**config.mk**
```make
export PLATFORM = asap7
export DESIGN_NAME = coprocessor0
export DESIGN_NICKNAME = d
export VERILOG_FILES = /design/src/rtl/coprocessor0_pkg.sv /design/src/rtl/wb_stage_params.sv /design/src/rtl/coprocessor0_timer.sv /design/src/rtl/coprocessor0.sv
export SDC_FILE = /design/constraint.sdc
export NUM_CORES = 1
export LEC_CHECK = 0
export BUFFER_PORTS_ARGS = -buffer_cell BUFx2_ASAP7_75t_R
export CAP_MARGIN = 0
export CORE_MARGIN = 2
export CORE_UTILIZATION = 57
export CORNER = TC
export CTS_CLUSTER_SIZE = 40
export DETAILED_ROUTE_END_ITERATION = 6
export HOLD_SLACK_MARGIN = 12.0
export PLACE_DENSITY = 0.92
export SYNTH_ARGS = -nofsm -noshare
export SYNTH_HDL_FRONTEND = slang
export SYNTH_SLANG_ARGS = --single-unit
```
**constraint.sdc**
```tcl
# times in ps, capacitances in fF
create_clock -name clock -period 410 [get_ports clock]
set_clock_uncertainty 10 [all_clocks]
set_input_delay 61.5 -clock clock [delete_from_list [all_inputs] [get_ports clock]]
set_output_delay 61.5 -clock clock [all_outputs]
set_load 5 [all_outputs]
```
**src/rtl/coprocessor0_pkg.sv**
```systemverilog
// Coprocessor-0 register addresses, Status/Cause field layouts and reset
// constants shared by the CP0 register file and its timer.
package coprocessor_params;

    localparam logic [4:0] CP0_BADVADDR = 5'd8;
    localparam logic [4:0] CP0_COUNT    = 5'd9;
    localparam logic [4:0] CP0_COMPARE  = 5'd11;
    localparam logic [4:0] CP0_STATUS   = 5'd12;
    localparam logic [4:0] CP0_CAUSE    = 5'd13;
    localparam logic [4:0] CP0_EPC      = 5'd14;

    typedef struct packed {
        logic [8:0] zero_31_23;
        logic       bev;
        logic [5:0] zero_21_16;
        logic [7:0] im;
        logic [5:0] zero_7_2;
        logic       exl;
        logic       ie;
    } status_t;

    typedef struct packed {
        logic        bd;
        logic        ti;
        logic [13:0] zero_29_16;
        logic [7:0]  ip;
        logic        zero_7;
        logic [4:0]  exc_code;
        logic [1:0]  zero_1_0;
    } cause_t;

    localparam status_t STATUS_RESET = status_t'(32'h0040_0000);

endpackage

```
**src/rtl/wb_stage_params.sv**
```systemverilog
// Writeback-stage shared types. The CP0 bus carries MTC0 writes and
// exception/ERET commit information from WB into coprocessor 0.
package wb_stage_params;

    typedef struct packed {
        logic [4:0]  address_register;
        logic [2:0]  address_select;
        logic        write_enabled;
        logic [31:0] write_data;
        logic        exception_valid;
        logic [31:0] exception_address;
        logic        eret_flush;
        logic        in_delay_slot;
        logic [4:0]  exception_code;
        logic        is_address_fault;
        logic [31:0] badvaddr_value;
    } wb_to_cp0_bus_t;

endpackage

```
**src/rtl/coprocessor0_timer.sv**
```systemverilog
// Count/Compare timer: Count advances once per COUNT_DIVIDE clocks (1 or 2),
// TI latches one clock after Count == Compare and clears on Compare writes.
module cp0_timer #(
    parameter int COUNT_DIVIDE = 2
) (
    input  logic        clock,
    input  logic        reset,
    input  logic        i_count_write,
    input  logic        i_compare_write,
    input  logic        i_clear_timer_interrupt,
    input  logic [31:0] i_write_data,
    output logic [31:0] o_count,
    output logic [31:0] o_compare,
    output logic        o_timer_interrupt
);

    logic [31:0] r_count;
    logic [31:0] r_compare;
    logic        r_phase;
    logic        r_timer_interrupt;
    logic        w_tick;

    assign w_tick = (COUNT_DIVIDE == 1) ? 1'b1 : r_phase;

    always_ff @(posedge clock) begin
        if (reset) begin
            r_count           <= 32'd0;
            r_compare         <= 32'd0;
            r_phase           <= 1'b0;
            r_timer_interrupt <= 1'b0;
        end else begin
            // A software Count write restarts the divide phase so the new value holds COUNT_DIVIDE clocks.
            if (i_count_write) begin
                r_count <= i_write_data;
                r_phase <= 1'b0;
            end else begin
                if (w_tick) begin
                    r_count <= r_count + 32'd1;
                end
                r_phase <= (COUNT_DIVIDE == 2) ? ~r_phase : 1'b0;
            end

            if (i_compare_write) begin
                r_compare <= i_write_data;
            end

            if (i_clear_timer_interrupt) begin
                r_timer_interrupt <= 1'b0;
            end else if (r_count == r_compare) begin
                r_timer_interrupt <= 1'b1;
            end
        end
    end

    assign o_count           = r_count;
    assign o_compare         = r_compare;
    assign o_timer_interrupt = r_timer_interrupt;

endmodule

```
**src/rtl/coprocessor0.sv**
```systemverilog
// Coprocessor-0 register file: MTC0 writes, exception/ERET commit, the
// Count/Compare timer and the interrupt-pending flag for the MIPS pipeline.
module coprocessor0
    import coprocessor_params::*;
#(
    parameter int COUNT_DIVIDE = 2
) (
    input  logic                           clock,
    input  logic                           reset,
    input  wb_stage_params::wb_to_cp0_bus_t wb_to_cp0_bus,
    input  logic [5:0]                     hardware_interrupt,
    output logic [31:0]                    cp0_read_data,
    output logic [31:0]                    cp0_epc,
    output logic                           cp0_status_exl,
    output logic                           cp0_interrupt_pending
);

    logic [31:0] r_badvaddr;
    logic [31:0] r_epc;
    logic [7:0]  r_status_im;
    logic        r_status_exl;
    logic        r_status_ie;
    logic        r_cause_bd;
    logic [4:0]  r_cause_exc_code;
    logic [5:0]  r_cause_ip_hw;
    logic [1:0]  r_cause_ip_sw;

    logic        w_mtc0;
    logic        w_write_count;
    logic        w_write_compare;
    logic        w_write_status;
    logic        w_write_cause;
    logic        w_write_epc;
    logic [31:0] w_count;
    logic [31:0] w_compare;
    logic        w_timer_interrupt;
    status_t     w_status;
    cause_t      w_cause;

    // Exception and ERET both outrank software writes, so an MTC0 in the same cycle is dropped.
    assign w_mtc0 = wb_to_cp0_bus.write_enabled && !wb_to_cp0_bus.exception_valid
                    && !wb_to_cp0_bus.eret_flush && (wb_to_cp0_bus.address_select == 3'd0);

    assign w_write_count   = w_mtc0 && (wb_to_cp0_bus.address_register == CP0_COUNT);
    assign w_write_compare = w_mtc0 && (wb_to_cp0_bus.address_register == CP0_COMPARE);
    assign w_write_status  = w_mtc0 && (wb_to_cp0_bus.address_register == CP0_STATUS);
    assign w_write_cause   = w_mtc0 && (wb_to_cp0_bus.address_register == CP0_CAUSE);
    assign w_write_epc     = w_mtc0 && (wb_to_cp0_bus.address_register == CP0_EPC);

    cp0_timer #(
        .COUNT_DIVIDE(COUNT_DIVIDE)
    ) u_timer (
        .clock                   (clock),
        .reset                   (reset),
        .i_count_write           (w_write_count),
        .i_compare_write         (w_write_compare),
        .i_clear_timer_interrupt (w_write_compare),
        .i_write_data            (wb_to_cp0_bus.write_data),
        .o_count                 (w_count),
        .o_compare               (w_compare),
        .o_timer_interrupt       (w_timer_interrupt)
    );

    always_ff @(posedge clock) begin
        if (reset) begin
            r_badvaddr       <= 32'd0;
            r_epc            <= 32'd0;
            r_status_im      <= STATUS_RESET.im;
            r_status_exl     <= STATUS_RESET.exl;
            r_status_ie      <= STATUS_RESET.ie;
            r_cause_bd       <= 1'b0;
            r_cause_exc_code <= 5'd0;
            r_cause_ip_hw    <= 6'd0;
            r_cause_ip_sw    <= 2'd0;
        end else begin
            r_cause_ip_hw <= {hardware_interrupt[5] | w_timer_interrupt, hardware_interrupt[4:0]};

            if (wb_to_cp0_bus.exception_valid) begin
                r_status_exl     <= 1'b1;
                r_cause_exc_code <= wb_to_cp0_bus.exception_code;
                // A nested exception keeps the original return point.
                if (!r_status_exl) begin
                    r_epc      <= wb_to_cp0_bus.in_delay_slot ? wb_to_cp0_bus.exception_address - 32'd4
                                                              : wb_to_cp0_bus.exception_address;
                    r_cause_bd <= wb_to_cp0_bus.in_delay_slot;
                end
                if (wb_to_cp0_bus.is_address_fault) begin
                    r_badvaddr <= wb_to_cp0_bus.badvaddr_value;
                end
            end else if (wb_to_cp0_bus.eret_flush) begin
                r_status_exl <= 1'b0;
            end

            if (w_write_status) begin
                r_status_im  <= wb_to_cp0_bus.write_data[15:8];
                r_status_exl <= wb_to_cp0_bus.write_data[1];
                r_status_ie  <= wb_to_cp0_bus.write_data[0];
            end
            if (w_write_cause) begin
                r_cause_ip_sw <= wb_to_cp0_bus.write_data[9:8];
            end
            if (w_write_epc) begin
                r_epc <= wb_to_cp0_bus.write_data;
            end
        end
    end

    always_comb begin
        w_status     = STATUS_RESET;
        w_status.im  = r_status_im;
        w_status.exl = r_status_exl;
        w_status.ie  = r_status_ie;

        w_cause          = '0;
        w_cause.bd       = r_cause_bd;
        w_cause.ti       = w_timer_interrupt;
        w_cause.ip       = {r_cause_ip_hw, r_cause_ip_sw};
        w_cause.exc_code = r_cause_exc_code;
    end

    always_comb begin
        cp0_read_data = 32'd0;
        if (wb_to_cp0_bus.address_select == 3'd0) begin
            case (wb_to_cp0_bus.address_register)
                CP0_BADVADDR: cp0_read_data = r_badvaddr;
                CP0_COUNT:    cp0_read_data = w_count;
                CP0_COMPARE:  cp0_read_data = w_compare;
                CP0_STATUS:   cp0_read_data = w_status;
                CP0_CAUSE:    cp0_read_data = w_cause;
                CP0_EPC:      cp0_read_data = r_epc;
                default:      cp0_read_data = 32'd0;
            endcase
        end
    end

    assign cp0_epc               = r_epc;
    assign cp0_status_exl        = r_status_exl;
    assign cp0_interrupt_pending = r_status_ie && !r_status_exl && |(w_cause.ip & r_status_im);

endmodule

```
**asap7_excerpts/config.mk**
```make
# Some lines of asap7/config.mk
# The design's config.mk overrides what is set with ?=.
export DONT_USE_CELLS          = *x1p*_ASAP7* *xp*_ASAP7*
export DONT_USE_CELLS          += SDF* ICG*
export IO_PLACER_H             ?= M4
export IO_PLACER_V             ?= M5
export PLACE_DENSITY ?= 0.60
export MIN_ROUTING_LAYER       ?= M2
export MIN_CLK_ROUTING_LAYER   ?= M4
export MAX_ROUTING_LAYER       ?= M7
```
**asap7_excerpts/tech.lef**
```lef
# Some lines of asap7/lef/asap7_tech_1x_201209.lef
LAYER M1
  TYPE ROUTING ;
  DIRECTION VERTICAL ;
  PITCH 0.036 ;
  WIDTH 0.018 ;
END M1
LAYER M2
  TYPE ROUTING ;
  DIRECTION HORIZONTAL ;
  WIDTH 0.018 ;
  PITCH 0.045 0.036 ;
END M2
LAYER M3
  TYPE ROUTING ;
  DIRECTION VERTICAL ;
  PITCH 0.036 ;
  WIDTH 0.018 ;
END M3
LAYER M4
  TYPE ROUTING ;
  DIRECTION HORIZONTAL ;
  PITCH 0.048 ;
  WIDTH 0.024 ;
END M4
LAYER M5
  TYPE ROUTING ;
  DIRECTION VERTICAL ;
  PITCH 0.048 ;
  WIDTH 0.024 ;
END M5
LAYER M6
  TYPE ROUTING ;
  DIRECTION HORIZONTAL ;
  PITCH 0.064 ;
  WIDTH 0.032 ;
END M6
LAYER M7
  TYPE ROUTING ;
  DIRECTION VERTICAL ;
  PITCH 0.064 ;
  WIDTH 0.032 ;
  TYPE ROUTING ;
  DIRECTION VERTICAL ;
END M7
# Some lines of asap7/lef/asap7sc7p5t_28_R_1x_220121a.lef
SITE asap7sc7p5t
  CLASS CORE ;
  SIZE 0.054 BY 0.270 ;
END asap7sc7p5t
```
**asap7_excerpts/setRC.tcl**
```tcl
# Some lines of asap7/setRC.tcl
# kohm/um and fF/um, for estimates until the routed wires are extracted.
set_layer_rc -layer M2 -resistance 4.62311E-02 -capacitance 1.84542E-01
set_layer_rc -layer M3 -resistance 3.63251E-02 -capacitance 1.53955E-01
set_layer_rc -layer M4 -resistance 2.03083E-02 -capacitance 1.89434E-01
set_layer_rc -layer M5 -resistance 1.93005E-02 -capacitance 1.71593E-01
set_layer_rc -layer M6 -resistance 1.18619E-02 -capacitance 1.76146E-01
set_layer_rc -layer M7 -resistance 1.25311E-02 -capacitance 1.47030E-01
set_wire_rc -signal -resistance 3.23151E-02 -capacitance 1.73323E-01
set_wire_rc -clock -resistance 5.13971E-02 -capacitance 1.44549E-01
```
**asap7_excerpts/cells.lib**
```liberty
/* Excerpt of the cell library that the flow read, with its values unchanged. Cells: for some kinds
   of gate, the type with the most instances after synthesis (run 1). It also covers part of the
   worst setup path after synthesis (run 1). Delay tables are given for some arcs of that path, cut
   to the rows and columns near its slews and loads. Where several tables fit an arc's edges, the
   slowest sets its delay; tables that set no delay on this path are left out. The other tables are
   samples, cut to their first index points. Units and nominal conditions, the same in each file,
   are given once. Everything else is left out. */
/* asap7/lib/NLDM/asap7sc7p5t_INVBUF_RVT_TT_nldm_220122.lib.gz */
library (asap7sc7p5t_INVBUF_RVT_TT_nldm_211120) {
  delay_model : table_lookup;
  capacitive_load_unit (1,ff);
  leakage_power_unit : "1pW";
  time_unit : "1ps";
  voltage_unit : "1V";
  input_threshold_pct_fall : 50;
  input_threshold_pct_rise : 50;
  nom_temperature : 25;
  nom_voltage : 0.7;
  output_threshold_pct_fall : 50;
  output_threshold_pct_rise : 50;
  slew_lower_threshold_pct_fall : 10;
  slew_lower_threshold_pct_rise : 10;
  slew_upper_threshold_pct_fall : 90;
  slew_upper_threshold_pct_rise : 90;
  operating_conditions (PVT_0P7V_25C) {
    process : 1;
    temperature : 25;
    voltage : 0.7;
  }
  lu_table_template (delay_template_7x7_x1) {
    variable_1 : input_net_transition;
    variable_2 : total_output_net_capacitance;
  }
  cell (BUFx2_ASAP7_75t_R) {
    area : 0.0729;
    leakage_power () {
      value : 136.426;
    }
    pin (Y) {
      direction : output;
      function : "A";
      timing () {
        related_pin : "A";
        timing_sense : positive_unate;
        timing_type : combinational;
        cell_rise (delay_template_7x7_x1) {
          index_1 ("5, 10");
          index_2 ("5.76, 11.52");
          values ( \
            "26.5415, 38.1179", \
            "28.3809, 39.8884" \
          );
        }
      }
    }
    pin (A) {
      direction : input;
      capacitance : 0.534279;
    }
  }
  cell (INVx1_ASAP7_75t_R) {
    area : 0.04374;
    leakage_power () {
      value : 51.1588;
    }
    pin (Y) {
      direction : output;
      function : "!A";
    }
    pin (A) {
      direction : input;
      capacitance : 0.619928;
    }
  }
}
/* asap7/lib/NLDM/asap7sc7p5t_OA_RVT_TT_nldm_211120.lib.gz */
library (asap7sc7p5t_OA_RVT_TT_nldm_211120) {
  lu_table_template (delay_template_7x7_x1) {
    variable_1 : input_net_transition;
    variable_2 : total_output_net_capacitance;
  }
  power_lut_template (power_template_7x7_x1) {
    variable_1 : input_transition_time;
    variable_2 : total_output_net_capacitance;
  }
  cell (OA211x2_ASAP7_75t_R) {
    area : 0.11664;
    leakage_power () {
      value : 158.446;
    }
    pin (Y) {
      direction : output;
      function : "(A1 * B * C) + (A2 * B * C)";
      internal_power () {
        related_pin : "C";
        when : "(!A1 * A2 * B)";
        rise_power (power_template_7x7_x1) {
          index_1 ("5, 10, 20");
          index_2 ("1.44, 2.88, 5.76");
          values ( \
            "0.182451, 0.188444, 0.196101", \
            "0.18054, 0.186668, 0.194851", \
            "0.179179, 0.184837, 0.192528" \
          );
        }
      }
    }
    pin (A1) {
      direction : input;
      capacitance : 0.488092;
    }
    pin (A2) {
      direction : input;
      capacitance : 0.516908;
    }
    pin (B) {
      direction : input;
      capacitance : 0.393812;
    }
    pin (C) {
      direction : input;
      capacitance : 0.404454;
    }
  }
  cell (OA21x2_ASAP7_75t_R) {
    area : 0.10206;
    pin (Y) {
      direction : output;
      function : "(A1 * B) + (A2 * B)";
      timing () {
        related_pin : "B";
        timing_sense : positive_unate;
        timing_type : combinational;
        when : "(A1 * !A2)";
        cell_fall (delay_template_7x7_x1) {
          index_1 ("10, 20");
          index_2 ("1.44, 2.88");
          values ( \
            "18.7101, 21.695", \
            "22.3075, 25.2924" \
          );
        }
      }
    }
    pin (A1) {
      direction : input;
      capacitance : 0.554684;
    }
    pin (A2) {
      direction : input;
      capacitance : 0.584891;
    }
    pin (B) {
      direction : input;
      capacitance : 0.572654;
    }
  }
}
/* asap7/lib/NLDM/asap7sc7p5t_SEQ_RVT_TT_nldm_220123.lib */
library (asap7sc7p5t_SEQ_RVT_TT_nldm_220123) {
  power_lut_template (passive_power_template_7x1) {
    variable_1 : input_transition_time;
  }
  cell (DFFHQNx1_ASAP7_75t_R) {
    area : 0.2916;
    leakage_power () {
      value : 229.737;
    }
    pin (QN) {
      direction : output;
      function : "IQN";
    }
    pin (CLK) {
      direction : input;
      capacitance : 0.474736;
      internal_power () {
        when : "(!D * !QN)";
        fall_power (passive_power_template_7x1) {
          index_1 ("5, 10");
          values ( \
            "0.573837, 0.570405" \
          );
        }
      }
    }
    pin (D) {
      direction : input;
      capacitance : 0.558822;
    }
    ff (IQN,IQNN) {
      clocked_on : "CLK";
      next_state : "!D";
    }
  }
}
/* asap7/lib/NLDM/asap7sc7p5t_SIMPLE_RVT_TT_nldm_211120.lib.gz */
library (asap7sc7p5t_SIMPLE_RVT_TT_nldm_211120) {
  lu_table_template (delay_template_7x7_x1) {
    variable_1 : input_net_transition;
    variable_2 : total_output_net_capacitance;
  }
  cell (NAND2x1_ASAP7_75t_R) {
    area : 0.08748;
    leakage_power () {
      value : 91.2355;
    }
    pin (Y) {
      direction : output;
      function : "(!A) + (!B)";
    }
    pin (A) {
      direction : input;
      capacitance : 0.990183;
    }
    pin (B) {
      direction : input;
      capacitance : 0.990331;
    }
  }
  cell (NOR2x1_ASAP7_75t_R) {
    area : 0.08748;
    pin (Y) {
      direction : output;
      function : "(!A * !B)";
      timing () {
        related_pin : "B";
        timing_sense : negative_unate;
        timing_type : combinational;
        cell_rise (delay_template_7x7_x1) {
          index_1 ("10, 20");
          index_2 ("2.88, 5.76");
          values ( \
            "18.3724, 29.6078", \
            "21.623, 32.8967" \
          );
        }
      }
    }
    pin (A) {
      direction : input;
      capacitance : 1.00136;
    }
    pin (B) {
      direction : input;
      capacitance : 1.01718;
    }
  }
  cell (OR5x1_ASAP7_75t_R) {
    area : 0.11664;
    pin (Y) {
      direction : output;
      function : "(A) + (B) + (C) + (D) + (E)";
      timing () {
        related_pin : "C";
        timing_sense : positive_unate;
        timing_type : combinational;
        cell_fall (delay_template_7x7_x1) {
          index_1 ("5, 10, 20, 40");
          index_2 ("2.88, 5.76, 11.52");
          values ( \
            "54.8242, 66.6973, 87.219", \
            "55.9246, 67.7961, 88.3239", \
            "57.9767, 69.8347, 90.3825", \
            "61.8386, 73.7033, 94.2386" \
          );
        }
      }
    }
    pin (A) {
      direction : input;
      capacitance : 0.516661;
    }
    pin (B) {
      direction : input;
      capacitance : 0.469667;
    }
    pin (C) {
      direction : input;
      capacitance : 0.468006;
    }
    pin (D) {
      direction : input;
      capacitance : 0.468636;
    }
    pin (E) {
      direction : input;
      capacitance : 0.505944;
    }
  }
}
```
Yosys cells after proc, flatten, opt, wreduce, memory -nomap -nowiden
Index checks and enable logic that the tools add are counted.

Output and inout bits: 66. Logic and storage cells: 61. Input port bits: 122. Register bits after elaboration: 154.

Add/sub/neg operators: 2. Reduce and logical (&&, ||, !) cells: 23. Bitwise logic cells: 4. Eq/ne operators: 8. Muxes and demuxes: 11.

Operator list (number): two-way mux 32 bit (7); case mux 32 bit (6 select lines) (1); adder 32 x 1 -> 32 bit, second input constant (1); equality test 32 bit (1); subtractor 32 x 3 -> 32 bit, second input constant (1); equality test 5 x 4 -> 1 bit, second input constant (6); logical AND 1 bit (10); AND 8 bit (1); OR reduction 8 bit (1); AND reduction 2 bit (3); nonzero test 2 bit (2); OR reduction 2 bit (2); logical NOT 1 bit (3); logical NOT 3 bit (1); two-way mux 1 bit (3); nonzero test 3 bit (1); inequality test 2 x 1 -> 1 bit, second input constant (1); inverter 1 bit (2); bitwise OR 1 bit (1).

Logic depth before layout (Yosys ltp)
Gate-level depths: netlist (run 1).

Depth in word-level cells: 7. Mapped depth: 8. Mapped depth without buffers: 5.

Cells and area by module
Synthesis (run 1) repeated with hierarchy kept, for this count alone.

Cell total of the unflattened synthesis: 1134. Area, all modules: 139.720 µm².

By module, submodules not included: coprocessor0 (cells an instance 658, instances 1, area an instance 83.383 µm², sequential area each 25.661 µm²); cp0_timer (cells an instance 476, instances 1, area an instance 56.337 µm², sequential area each 19.246 µm²).

Worst setup path before layout (run 1)
Ideal clock, no wire load.

Path type: input -> output. Start point: input port wb_to_cp0_bus[109] in the netlist's numbering. End point: output port cp0_read_data[21]. Cell stages on the path: 7. Slack: 60.4 ps. Buffers on the path: 2. Arrival: 278.1 ps. Data required time: 338.5 ps. Cells stage by stage: BUFx2 > INVx2 > OR5x1 > BUFx2 > OA222x2 > OA21x2 > NOR2x1.

Cells in the longest elaborated chain, start to end: 3. Elaborated cells between the ends (all ways): 8. Classes of those cells: eq/ne: 6; mux: 2.

RTL lines: start, declared (line coprocessor0.sv:10) `input wb_stage_params::wb_to_cp0_bus_t wb_to_cp0_bus,`; equality test 5 x 4 -> 1 bit (line coprocessor0.sv:124) `case (wb_to_cp0_bus.address_register)`; case mux 32 bit (6 select lines) * (line coprocessor0.sv:124); two-way mux 32 bit * (line coprocessor0.sv:123) `if (wb_to_cp0_bus.address_select == 3'd0) begin`; end, declared (line coprocessor0.sv:12) `output logic [31:0] cp0_read_data,`.

Every way passes the cells marked *; elsewhere a longest branch is shown, timed or not.

Worst setup path in the final report (run 1)
Start point: input port wb_to_cp0_bus[111] in the netlist's numbering. End point: output port cp0_read_data[28].

The elaborated chain is that of the path after synthesis.

Use of the excerpt's cells after synthesis (run 1)
Cells by type: DFFHQNx1 (number 154, total area 44.906 µm²); OA211x2 (number 110, total area 12.830 µm²); NAND2x1 (number 94, total area 8.223 µm²); BUFx2 (number 83, total area 6.051 µm²); INVx1 (number 66, total area 2.887 µm²); OA21x2 (number 52, total area 5.307 µm²); NOR2x1 (number 32, total area 2.799 µm²); OR5x1 (number 14, total area 1.633 µm²); other types (29) (number 436, total area 52.401 µm²); all cells (number 1041, total area 137.037 µm²).

Cell delays on the worst setup path before layout (run 1)
Ideal clock, no wire load.

Path type: input -> output. Input arrival: 61.5 ps.

Arcs: BUFx2 (arc A -> Y, edge in and out rise -> rise, input transition 0.0 ps, fanout 9, load 5.90 fF, arc delay 25.0 ps, output arrival 86.5 ps); INVx2 (arc A -> Y, edge in and out rise -> fall, input transition 29.5 ps, fanout 7, load 3.77 fF, arc delay 16.9 ps, output arrival 103.4 ps); OR5x1 (arc C -> Y, edge in and out fall -> fall, input transition 19.0 ps, fanout 6, load 3.19 fF, arc delay 59.1 ps, output arrival 162.4 ps); BUFx2 (arc A -> Y, edge in and out fall -> fall, input transition 33.5 ps, fanout 10, load 5.41 fF, arc delay 35.9 ps, output arrival 198.3 ps); OA222x2 (arc C1 -> Y, edge in and out fall -> fall, input transition 23.0 ps, fanout 1, load 0.57 fF, arc delay 34.8 ps, output arrival 233.1 ps); OA21x2 (arc B -> Y, edge in and out fall -> fall, input transition 10.7 ps, fanout 1, load 1.01 fF, arc delay 18.1 ps, output arrival 251.2 ps); NOR2x1 (arc B -> Y, edge in and out fall -> rise, input transition 10.8 ps, fanout 1, load 5.00 fF, arc delay 26.9 ps, output arrival 278.1 ps).

Arrival: 278.1 ps. Data required time: 338.5 ps. Slack: 60.4 ps.

==> qor.csv, run 1 <==
metric,value,unit
drt first pass iters,4,
final layout net count,1449,
total CTS buffers,17,
Worst Setup End Kind,output port,
DR iter-0 viols,512,
Mapped Cells,1041,
full die area,380,µm²
Die H,19.5,µm
clk slew on worst S/H paths,18,ps
PD cells,6590,nW/µm²
M2 WL,1240,µm
Yosys cell types,37,
Mapped Area,137,µm²
top post-synthesis cells by area,"DFFHQNx1 33%, OA211x2 9.4%, NAND2x1 6.0%",
Worst EP arrival,338,ps
root buf cell,BUFx4,
RSZ-0062 raised after global routing,false,
Synth warnings,1,
DRC,0,
Max VDD drop,2970,µV
final worst path period share,99.8,%
most frequent cells after synthesis,"154 x DFFHQNx1, 110 x OA211x2, 94 x NAND2x1, 83 x BUFx2, 66 x INVx1",
final setup fails,0,
Die Span X,19.5,µm
first-pass GRT wire length,6290,µm
Setup TNS,0,ps
Row Count,56,
routed wl M4,812,µm
HPWL Detailed,3080,µm
"antenna viol nets, final",0,
dominant cell type by area after synthesis,DFFHQNx1,
area share of the largest cell type after synthesis,32.8,%
GPL Wtd Cong,0.665,
"Async S/R FF share, synth",0,%
Power Total,1.09,mW
antenna cells,0,
Leak,158,nW
Max Cap Viol,0,
Startpoint Class,primary input,
critical path type,in -> out,
Core ar.,234,µm²
register area share after synthesis,32.8,%
Total GRT Usage,12.9,%
Longest Clk Path Bufs,2,
synthesis-to-layout area growth,21.2,%
average size of a mapped cell,0.132,µm²
#FFs+latches synth,154,
share of layout cells above drive strength 1,52.9,%
outcome,"finished, final reports clean",
Final Hold Viols,0,
total wire length,4490,µm
port bufs,187,
worst slew pin tran,164,ps
CTS tree,done,
Tmin final,409,ps
Syn Nets,1163,
clock latency on the worst-skew pair,88,ps
worst-path maximum fanout,13,
largest net degree at the start of global routing,69,
clock sink count,154,
wire length per cell,3.09,µm
Max Freq,2440,MHz
M3 WL post-DR,2120,µm
number of global-route vias before repair,11100,
"Top FF cell, synth",DFFHQNx1,
Max transition margin,48.7,%
setup bufs post-CTS,0,
number of fill cells,927,
worst min-delay path class,in -> reg,
vias per std cell,8.87,
via count,12900,
Pins Over Slew Limit,0,
top-count cell post-synth,DFFHQNx1,
Worst EP required,339,ps
I/O pins,188,
Worst R2R Setup Slack,64,ps
H-tree levels,4,
Starting Density,58.7,%
global route overflow,0,
==> state kept, by name, summed over array words and instances, names as in the netlist <==
signal	flops
cp0_epc	32
cp0_status_exl	1
r_badvaddr	32
r_cause_bd	1
r_cause_exc_code	5
r_cause_ip_hw	6
r_cause_ip_sw	2
r_status_ie	1
r_status_im	8
u_timer.o_compare	32
u_timer.o_count	32
u_timer.o_timer_interrupt	1
u_timer.r_phase	1
==> area by class of cell <==
type                            instances  area [µm²]  area share (%)
Inverter                               67        2.97            1.79
Timing Repair Buffer                  361        27.1            16.3
Sequential cell                       154        44.9            27.0
Tap cell                              112        3.27            1.97
Clock buffer                           24        4.83            2.91
Clock inverter                          8        1.05           0.632
Multi-Input combinational cell        726        81.9            49.3
==> power breakdown <==
group          internal, mW  switching [mW]
clock network         0.255           0.194
logic                0.0794          0.0886
registers             0.463          0.0141
==> cell usage in the layout, fill, tap and decap left out, types with 8 or more instances in the layout <==
master / count
OR2x2: 18
AOI21x1: 27
OAI21x1: 17
NOR3x1: 8
INVx1: 65
OAI22x1: 17
BUFx2: 330
AOI22x1: 10
OA211x2: 110
BUFx3: 28
BUFx10: 17
AND4x1: 8
OR5x1: 14
XOR2x2: 18
OA21x2: 52
XNOR2x2: 38
NAND2x1: 94
AND3x1: 40
AND5x1: 10
OR3x1: 48
NOR2x1: 32
AO32x1: 16
OA22x2: 10
OR4x1: 34
AO21x1: 27
DFFHQNx1: 154
AND2x2: 25
OA222x2: 36
==> metal layers <==
metal,track usage (%),part of all wire (%)
M7,0.162,0
M6,0.0316,0.089
M5,5.14,6.9
M4,5.35,18
M3,26.2,47
M2,26.3,28
==> worst paths after layout <==
path	from	end	depth (start not counted)
max	wb_to_cp0_bus[111]	cp0_read_data[28]	8
min	wb_to_cp0_bus[0]	r_badvaddr[0]$_SDFFE_PP0P_	3
max reg2reg	u_timer.o_count[1]$_SDFFE_PP0P_	u_timer.o_count[22]$_SDFFE_PP0P_	5
min reg2reg	u_timer.o_timer_interrupt$_SDFFE_PP0P_	r_cause_ip_hw[5]$_SDFF_PP0_	2
==> critical path, stage by stage <==
cell and delay, ps:
BUFx2 26, NAND2x1 32, OR4x1 58, BUFx3 45
OA222x2 40, OA21x2 23, NOR2x1 11, BUFx2 34
==> repair_timing <==
item,in CTS,in global routing
hold buffers,122,19
setup endpoints to repair,0,0
gates resized for setup,0,0
hold endpoints to repair,123,19
==> logic make-up (layout without fill, tap and decap cells) <==
logic type             count (synthesis)  in the layout  share of synthesized area (%)
flip-flops                           154            154                           32.8
XOR/XNOR                              57             57                           6.68
AO/OA/AOI/OAI                        337            337                           30.5
AND/OR/NAND/NOR                      332            332                           22.6
buffers and inverters                161            460                           7.44
==> stage by stage <==
step | setup slack, ps | area [µm²] | hold slack, ps | instances | util, %
after floorplan | 60.4 | 137 | 57.0 | 1041 | -
after global placement | 19.1 | 150 | 62.6 | 1279 | 64.2
after detailed placement | 15.0 | 150 | 62.7 | 1279 | 64.2
after CTS | 14.7 | 165 | 12.1 | 1433 | 70.5
after global routing | 3.55 | 166 | 9.96 | 1452 | 71.1
final | 0.878 | 166 | 13.8 | 1452 | 71.1
Note: power is estimated with default switching activity, not from simulation.
==> inputs of run 2 (changes only) <==
CORE_ASPECT_RATIO = 1.75   (was not set)
==> run 2 against run 1 <==
Effect of this change: core utilization grew 0.51 points; worst hold slack gained 1.0 ps; cell area grew 1.9%; critical path depth shrank 1; critical endpoint is now cp0_read_data[0]; highest routed layer is now M7.
==> qor.csv, run 2 (synthesis gave the netlist of run 1 again) <==
metric,value,unit,change
drt first pass iters,4,,unchanged
via count,12900,,about the same
Core ar.,236,µm²,was 234 µm²
Final Hold Viols,0,,unchanged
Max transition margin,49.6,%,was 48.7%
H-tree levels,4,,unchanged
critical path type,in -> out,,unchanged
Tmin final,409,ps,about the same
final layout net count,1459,,was 1449
largest net degree at the start of global routing,65,,was 69
wire length per cell,3.12,µm,was 3.09 µm
synthesis-to-layout area growth,23.4,%,was 21.2%
antenna cells,0,,unchanged
Startpoint Class,primary input,,unchanged
final worst path period share,99.7,%,was 99.8%
"antenna viol nets, final",0,,unchanged
r2r startpoint,u_timer.o_count[2]$_SDFFE_PP0P_,,was u_timer.o_count[1]$_SDFFE_PP0P_
GPL Wtd Cong,0.627,,was 0.665
hold wc startpoint,wb_to_cp0_bus[55],,was wb_to_cp0_bus[0]
Leak,161,nW,was 158 nW
Longest Clk Path Bufs,2,,unchanged
"commonest non-fill, non-tap cell in the layout",BUFx2,,unchanged
worst min-delay path class,in -> reg,,unchanged
I/O pins,188,,unchanged
first-pass GRT wire length,6630,µm,was 6290 µm
Total GRT Usage,13.8,%,was 12.9%
worst slew pin tran,161,ps,was 164 ps
placed cells,1320,,was 1279
outcome,"finished, final reports clean",,unchanged
clock sink count,154,,unchanged
clk slew on worst S/H paths,17,ps,was 18 ps
HPWL Detailed,3360,µm,was 3080 µm
Starting Density,58.0,%,was 58.7%
"commonest non-fill, non-tap cells in the layout","335 x BUFx2, 154 x DFFHQNx1, 110 x OA211x2",,"was 330 x BUFx2, 154 x DFFHQNx1, 110 x OA211x2"
Worst Setup End Kind,output port,,unchanged
DRC,0,,unchanged
clock latency on the worst-skew pair,88,ps,about the same
share of layout cells above drive strength 1,53.3,%,was 52.9%
global route overflow,0,,unchanged
total CTS buffers,17,,unchanged
vias per std cell,8.61,,was 8.87
port bufs,187,,unchanged
CP max-delay cell,OR4x1,,unchanged
Post-Layout Cell Count,1500,,was 1452
Max Cap Viol,0,,unchanged
PD cells,6830,nW/µm²,was 6590 nW/µm²
max incr delay on CP,79,ps,was 58 ps
root buf cell,BUFx4,,unchanged
Die H,24.5,µm,was 19.5 µm
final setup fails,0,,unchanged
CP cell instances,BUFx2 -> OR2x2 -> OR4x1 -> BUFx3 -> OA222x2 -> AOI21x1 -> BUFx2,,was BUFx2 -> NAND2x1 -> OR4x1 -> BUFx3 -> OA222x2 -> OA21x2 -> NOR2x1 -> BUFx2
CTS tree,done,,unchanged
DR iter-0 viols,422,,was 512
number of global-route vias before repair,11400,,was 11.1k
Worst EP required,339,ps,about the same
Max VDD drop,2900,µV,was 2970 µV
total wire length,4680,µm,was 4490 µm
Row Count,75,,was 56
worst-path maximum fanout,13,,unchanged
RSZ-0062 raised after global routing,false,,unchanged
# resized after CTS,0,,unchanged
"most used cell, CP",BUFx2,,unchanged
Setup TNS,0,ps,unchanged
Pins Over Slew Limit,0,,unchanged
Die Span X,15.7,µm,was 19.5 µm
full die area,385,µm²,was 380 µm²
Worst EP arrival,337,ps,was 338 ps
CP Launch Point,wb_to_cp0_bus[113],,was wb_to_cp0_bus[111]
Max Freq,2450,MHz,was 2440 MHz
## run 2: cell types whose count changed in the layout (fill, tap and decap cells not counted), sizes merged
| cell | change |
|---|---|
| CKINVDC | +1 |
| INV | -1 |
| BUF | +10 |
## run 2: worst paths after layout
kind | to | slack [ps] | depth (start not counted)
max | cp0_read_data[0] | 1 | 7
max reg2reg | u_timer.o_count[22]$_SDFFE_PP0P_ | 66 | 5
min reg2reg | r_cause_ip_hw[5]$_SDFF_PP0_ | 70 | 2
min | cp0_epc[15]$_SDFFE_PP0P_ | 15 | 4
## run 2: cell type report
class / count / area [µm²]
inverters: 67 / 2.97
flip-flops and latches: 154 / 44.9
fillers: 965 / 67.0
repair buffers: 371 / 28.0
multi-input cells: 726 / 81.9
well taps: 150 / 4.37
clock buffers: 24 / 5.64
clock inverters: 8 / 1.34
## run 2: power breakdown
part	leakage, nW	internal [mW]	switching [mW]
Sequential	34.2	0.463	0.0127
Clock	9.83	0.306	0.202
Combinational	117	0.0804	0.0913
Total	161	0.849	0.306
## run 2: per-stage QoR
stage / area, µm² / power, mW / hold WS, ps / setup WS, ps / util, %
detailed placement: 151 / 0.632 / 62.6 / 16.3 / 64.1
global route: 169 / 1.17 / 11.9 / 1.63 / 71.6
floorplan: 137 / 0.582 / 57.0 / 60.4 / -
global placement: 151 / 0.631 / 61.4 / 17.4 / 64.1
finish: 169 / 1.16 / 14.8 / 1.16 / 71.6
CTS: 167 / 1.14 / 12.0 / 14.5 / 70.9
## run 2: timing repair
action	in CTS	in global routing
hold buffers	125	23
hold endpoints to repair	127	23
setup buffers	0	0
setup endpoints to repair	0	0
## run 2: critical path, delay by kind of cell
| family | cells | cell delay, ps |
|---|---|---|
| simple gates | 2 | 112 |
| compound gates | 2 | 52 |
| buf+inv | 3 | 104 |
## run 2: layer usage
layer,global-route usage [%],vias up,wire [µm]
M7,0,-,7
M6,0,2,0
M5,6.58,4,315
M4,5.63,269,705
M3,29.7,1420,2400
M2,25.0,6764,1240
M1,-,4463,-
==> inputs of run 3 (changes only) <==
CORE_MARGIN = not set   (was 2)
GPL_TIMING_DRIVEN = 1   (was not set)
PLACE_DENSITY = not set   (was 0.92)
PLACE_DENSITY_LB_ADDON = 0.12   (was not set)
==> run 3 against run 2 <==
Effect of this change: worst hold slack better by 1.8 ps; sequential share of layout area about the same; critical path type unchanged; sequential power about the same; clock power down 16%; largest power group is now registers; combinational power about the same; cell area about the same.
==> qor.csv, run 3 (synthesis gave the netlist of run 1 again) <==
metric,value,unit,change
largest net degree at the start of global routing,65,,unchanged
wire length per cell,2.73,µm,was 3.12 µm
M2 WL,1260,µm,was 1240 µm
hold wc startpoint,wb_to_cp0_bus[103],,was wb_to_cp0_bus[55]
antenna cells,0,,unchanged
final worst path period share,97.4,%,was 99.7%
M3 WL post-DR,2300,µm,was 2400 µm
Worst R2R Setup Slack,63,ps,was 66 ps
via count,12200,,was 12.9k
drt first pass iters,4,,unchanged
"commonest non-fill, non-tap cells in the layout","356 x BUFx2, 154 x DFFHQNx1, 110 x OA211x2",,"was 335 x BUFx2, 154 x DFFHQNx1, 110 x OA211x2"
worst slew pin tran,155,ps,was 161 ps
vias per std cell,8.00,,was 8.61
share of layout cells above drive strength 1,54.0,%,was 53.3%
Starting Density,58.0,%,unchanged
worst r2r path cells,5,,unchanged
first-pass GRT wire length,6120,µm,was 6630 µm
Longest Clk Path Bufs,2,,unchanged
R2R Path End,u_timer.o_count[22]$_SDFFE_PP0P_,,unchanged
r2r startpoint,u_timer.o_count[1]$_SDFFE_PP0P_,,was u_timer.o_count[2]$_SDFFE_PP0P_
Power Total,1.08,mW,was 1.16 mW
CTS tree,done,,unchanged
Leak,161,nW,about the same
routed wl M4,399,µm,was 705 µm
root buf cell,BUFx4,,unchanged
worst-path maximum fanout,13,,unchanged
Max VDD drop,3130,µV,was 2900 µV
clk slew on worst S/H paths,16,ps,was 17 ps
"commonest non-fill, non-tap cell in the layout",BUFx2,,unchanged
hold path depth,3,,was 4
PD cells,6360,nW/µm²,was 6830 nW/µm²
Tmin final,399,ps,was 409 ps
worst min-delay path class,in -> reg,,unchanged
total wire length,4160,µm,was 4680 µm
Setup TNS,0,ps,unchanged
global route overflow,0,,unchanged
RSZ-0062 raised after global routing,false,,unchanged
Top Layer Used,M5,,was M7
"antenna viol nets, final",0,,unchanged
Final Hold Viols,0,,unchanged
H-tree levels,4,,unchanged
port bufs,187,,unchanged
DR iter-0 viols,320,,was 422
Total GRT Usage,16.0,%,was 13.8%
Core ar.,236,µm²,unchanged
full die area,309,µm²,was 385 µm²
Max Cap Viol,0,,unchanged
number of global-route vias before repair,11100,,was 11.4k
HPWL Detailed,3060,µm,was 3360 µm
outcome,"finished, final reports clean",,unchanged
Max Freq,2510,MHz,was 2450 MHz
Die H,22.5,µm,was 24.5 µm
final layout net count,1481,,was 1459
Row Count,75,,unchanged
clock latency on the worst-skew pair,88,ps,about the same
synthesis-to-layout area growth,23.4,%,about the same
final setup fails,0,,unchanged
Worst EP arrival,328,ps,was 337 ps
Max transition margin,51.5,%,was 49.6%
DRC,0,,unchanged
Worst Hold Path EP,u_timer.o_compare[30]$_SDFFE_PP0P_,,was cp0_epc[15]$_SDFFE_PP0P_
total CTS buffers,17,,unchanged
Startpoint Class,primary input,,unchanged
Pins Over Slew Limit,0,,unchanged
critical path type,in -> out,,unchanged
clock sink count,154,,unchanged
Worst Setup End Kind,output port,,unchanged
Die Span X,13.7,µm,was 15.7 µm
I/O pins,188,,unchanged
Worst EP required,339,ps,about the same
hold_ws,16.6,ps,was 14.8 ps
GPL Wtd Cong,0.622,,was 0.627
[run 3: cell count changes in the layout (fill, tap and decap cells not counted)]
cell,delta
CKINVDCx6p67,-1
BUFx3,+5
BUFx6f,-2
BUFx2,+21
BUFx10,+1
BUFx4f,+4
CKINVDCx5p33,-1
BUFx24,-3
INVx3,+2
INVx5,-1
INVx8,-1
INVx6,-3
[run 3: power by group]
group | switching, mW | internal [mW] | total [mW]
logic | 0.0873 | 0.0828 | 0.170
clock network | 0.174 | 0.255 | 0.429
registers | 0.0131 | 0.464 | 0.477
total | 0.274 | 0.802 | 1.08
[run 3: area by class of cell]
cell class	count	area (µm²)
tap	150	4.37
sequential	154	44.9
multi-input combinational	726	81.9
fill	1243	67.1
clock buffer	28	5.15
inverter	67	2.97
clock inverter	3	0.219
timing repair buffer	393	29.5
[run 3: how the worst max path moves through the flow]
stage,startpoint,end,slack (ps),cells past startpoint
after floorplan,wb_to_cp0_bus[109],cp0_read_data[21],60,7
after global placement,wb_to_cp0_bus[113],cp0_read_data[29],23,8
after detailed placement,wb_to_cp0_bus[113],cp0_read_data[7],19,8
after CTS,wb_to_cp0_bus[113],cp0_read_data[7],20,8
after global routing,wb_to_cp0_bus[113],cp0_read_data[29],8,8
final,wb_to_cp0_bus[113],cp0_read_data[29],11,8
[run 3: worst max-delay path, cell delays in order]
cell     delay [ps]
BUFx2            21
OR2x2            33
OR4x1            67
BUFx3            43
OA222x2          36
OA21x2           18
NOR2x1           10
BUFx2            30
[run 3: layer usage]
layer	vias up	global-route usage [%]
M1	4507	-
M2	6616	29.8
M3	898	37.0
M4	149	4.28
M5	0	6.14
M6	0	0
M7	-	0
[run 3: timing repair]
| action | 4_1_cts | 5_1_grt |
|---|---|---|
| endpoints found under the hold margin | 132 | 16 |
| gates resized for setup | 0 | 0 |
| setup buffers | 0 | 0 |
| hold buffers | 151 | 16 |
[run 3: through the flow]
| stage | worst slack (ps) | cells | instance area, µm² | util [%] |
|---|---|---|---|---|
| final | 10.8 | 1521 | 169 | 71.6 |
| after global routing | 7.62 | 1521 | 169 | 71.6 |
| after CTS | 19.7 | 1505 | 168 | 71.1 |
| after detailed placement | 19.4 | 1323 | 152 | 64.2 |
| after global placement | 23.4 | 1323 | 152 | 64.2 |
| after floorplan | 60.4 | 1041 | 137 | - |
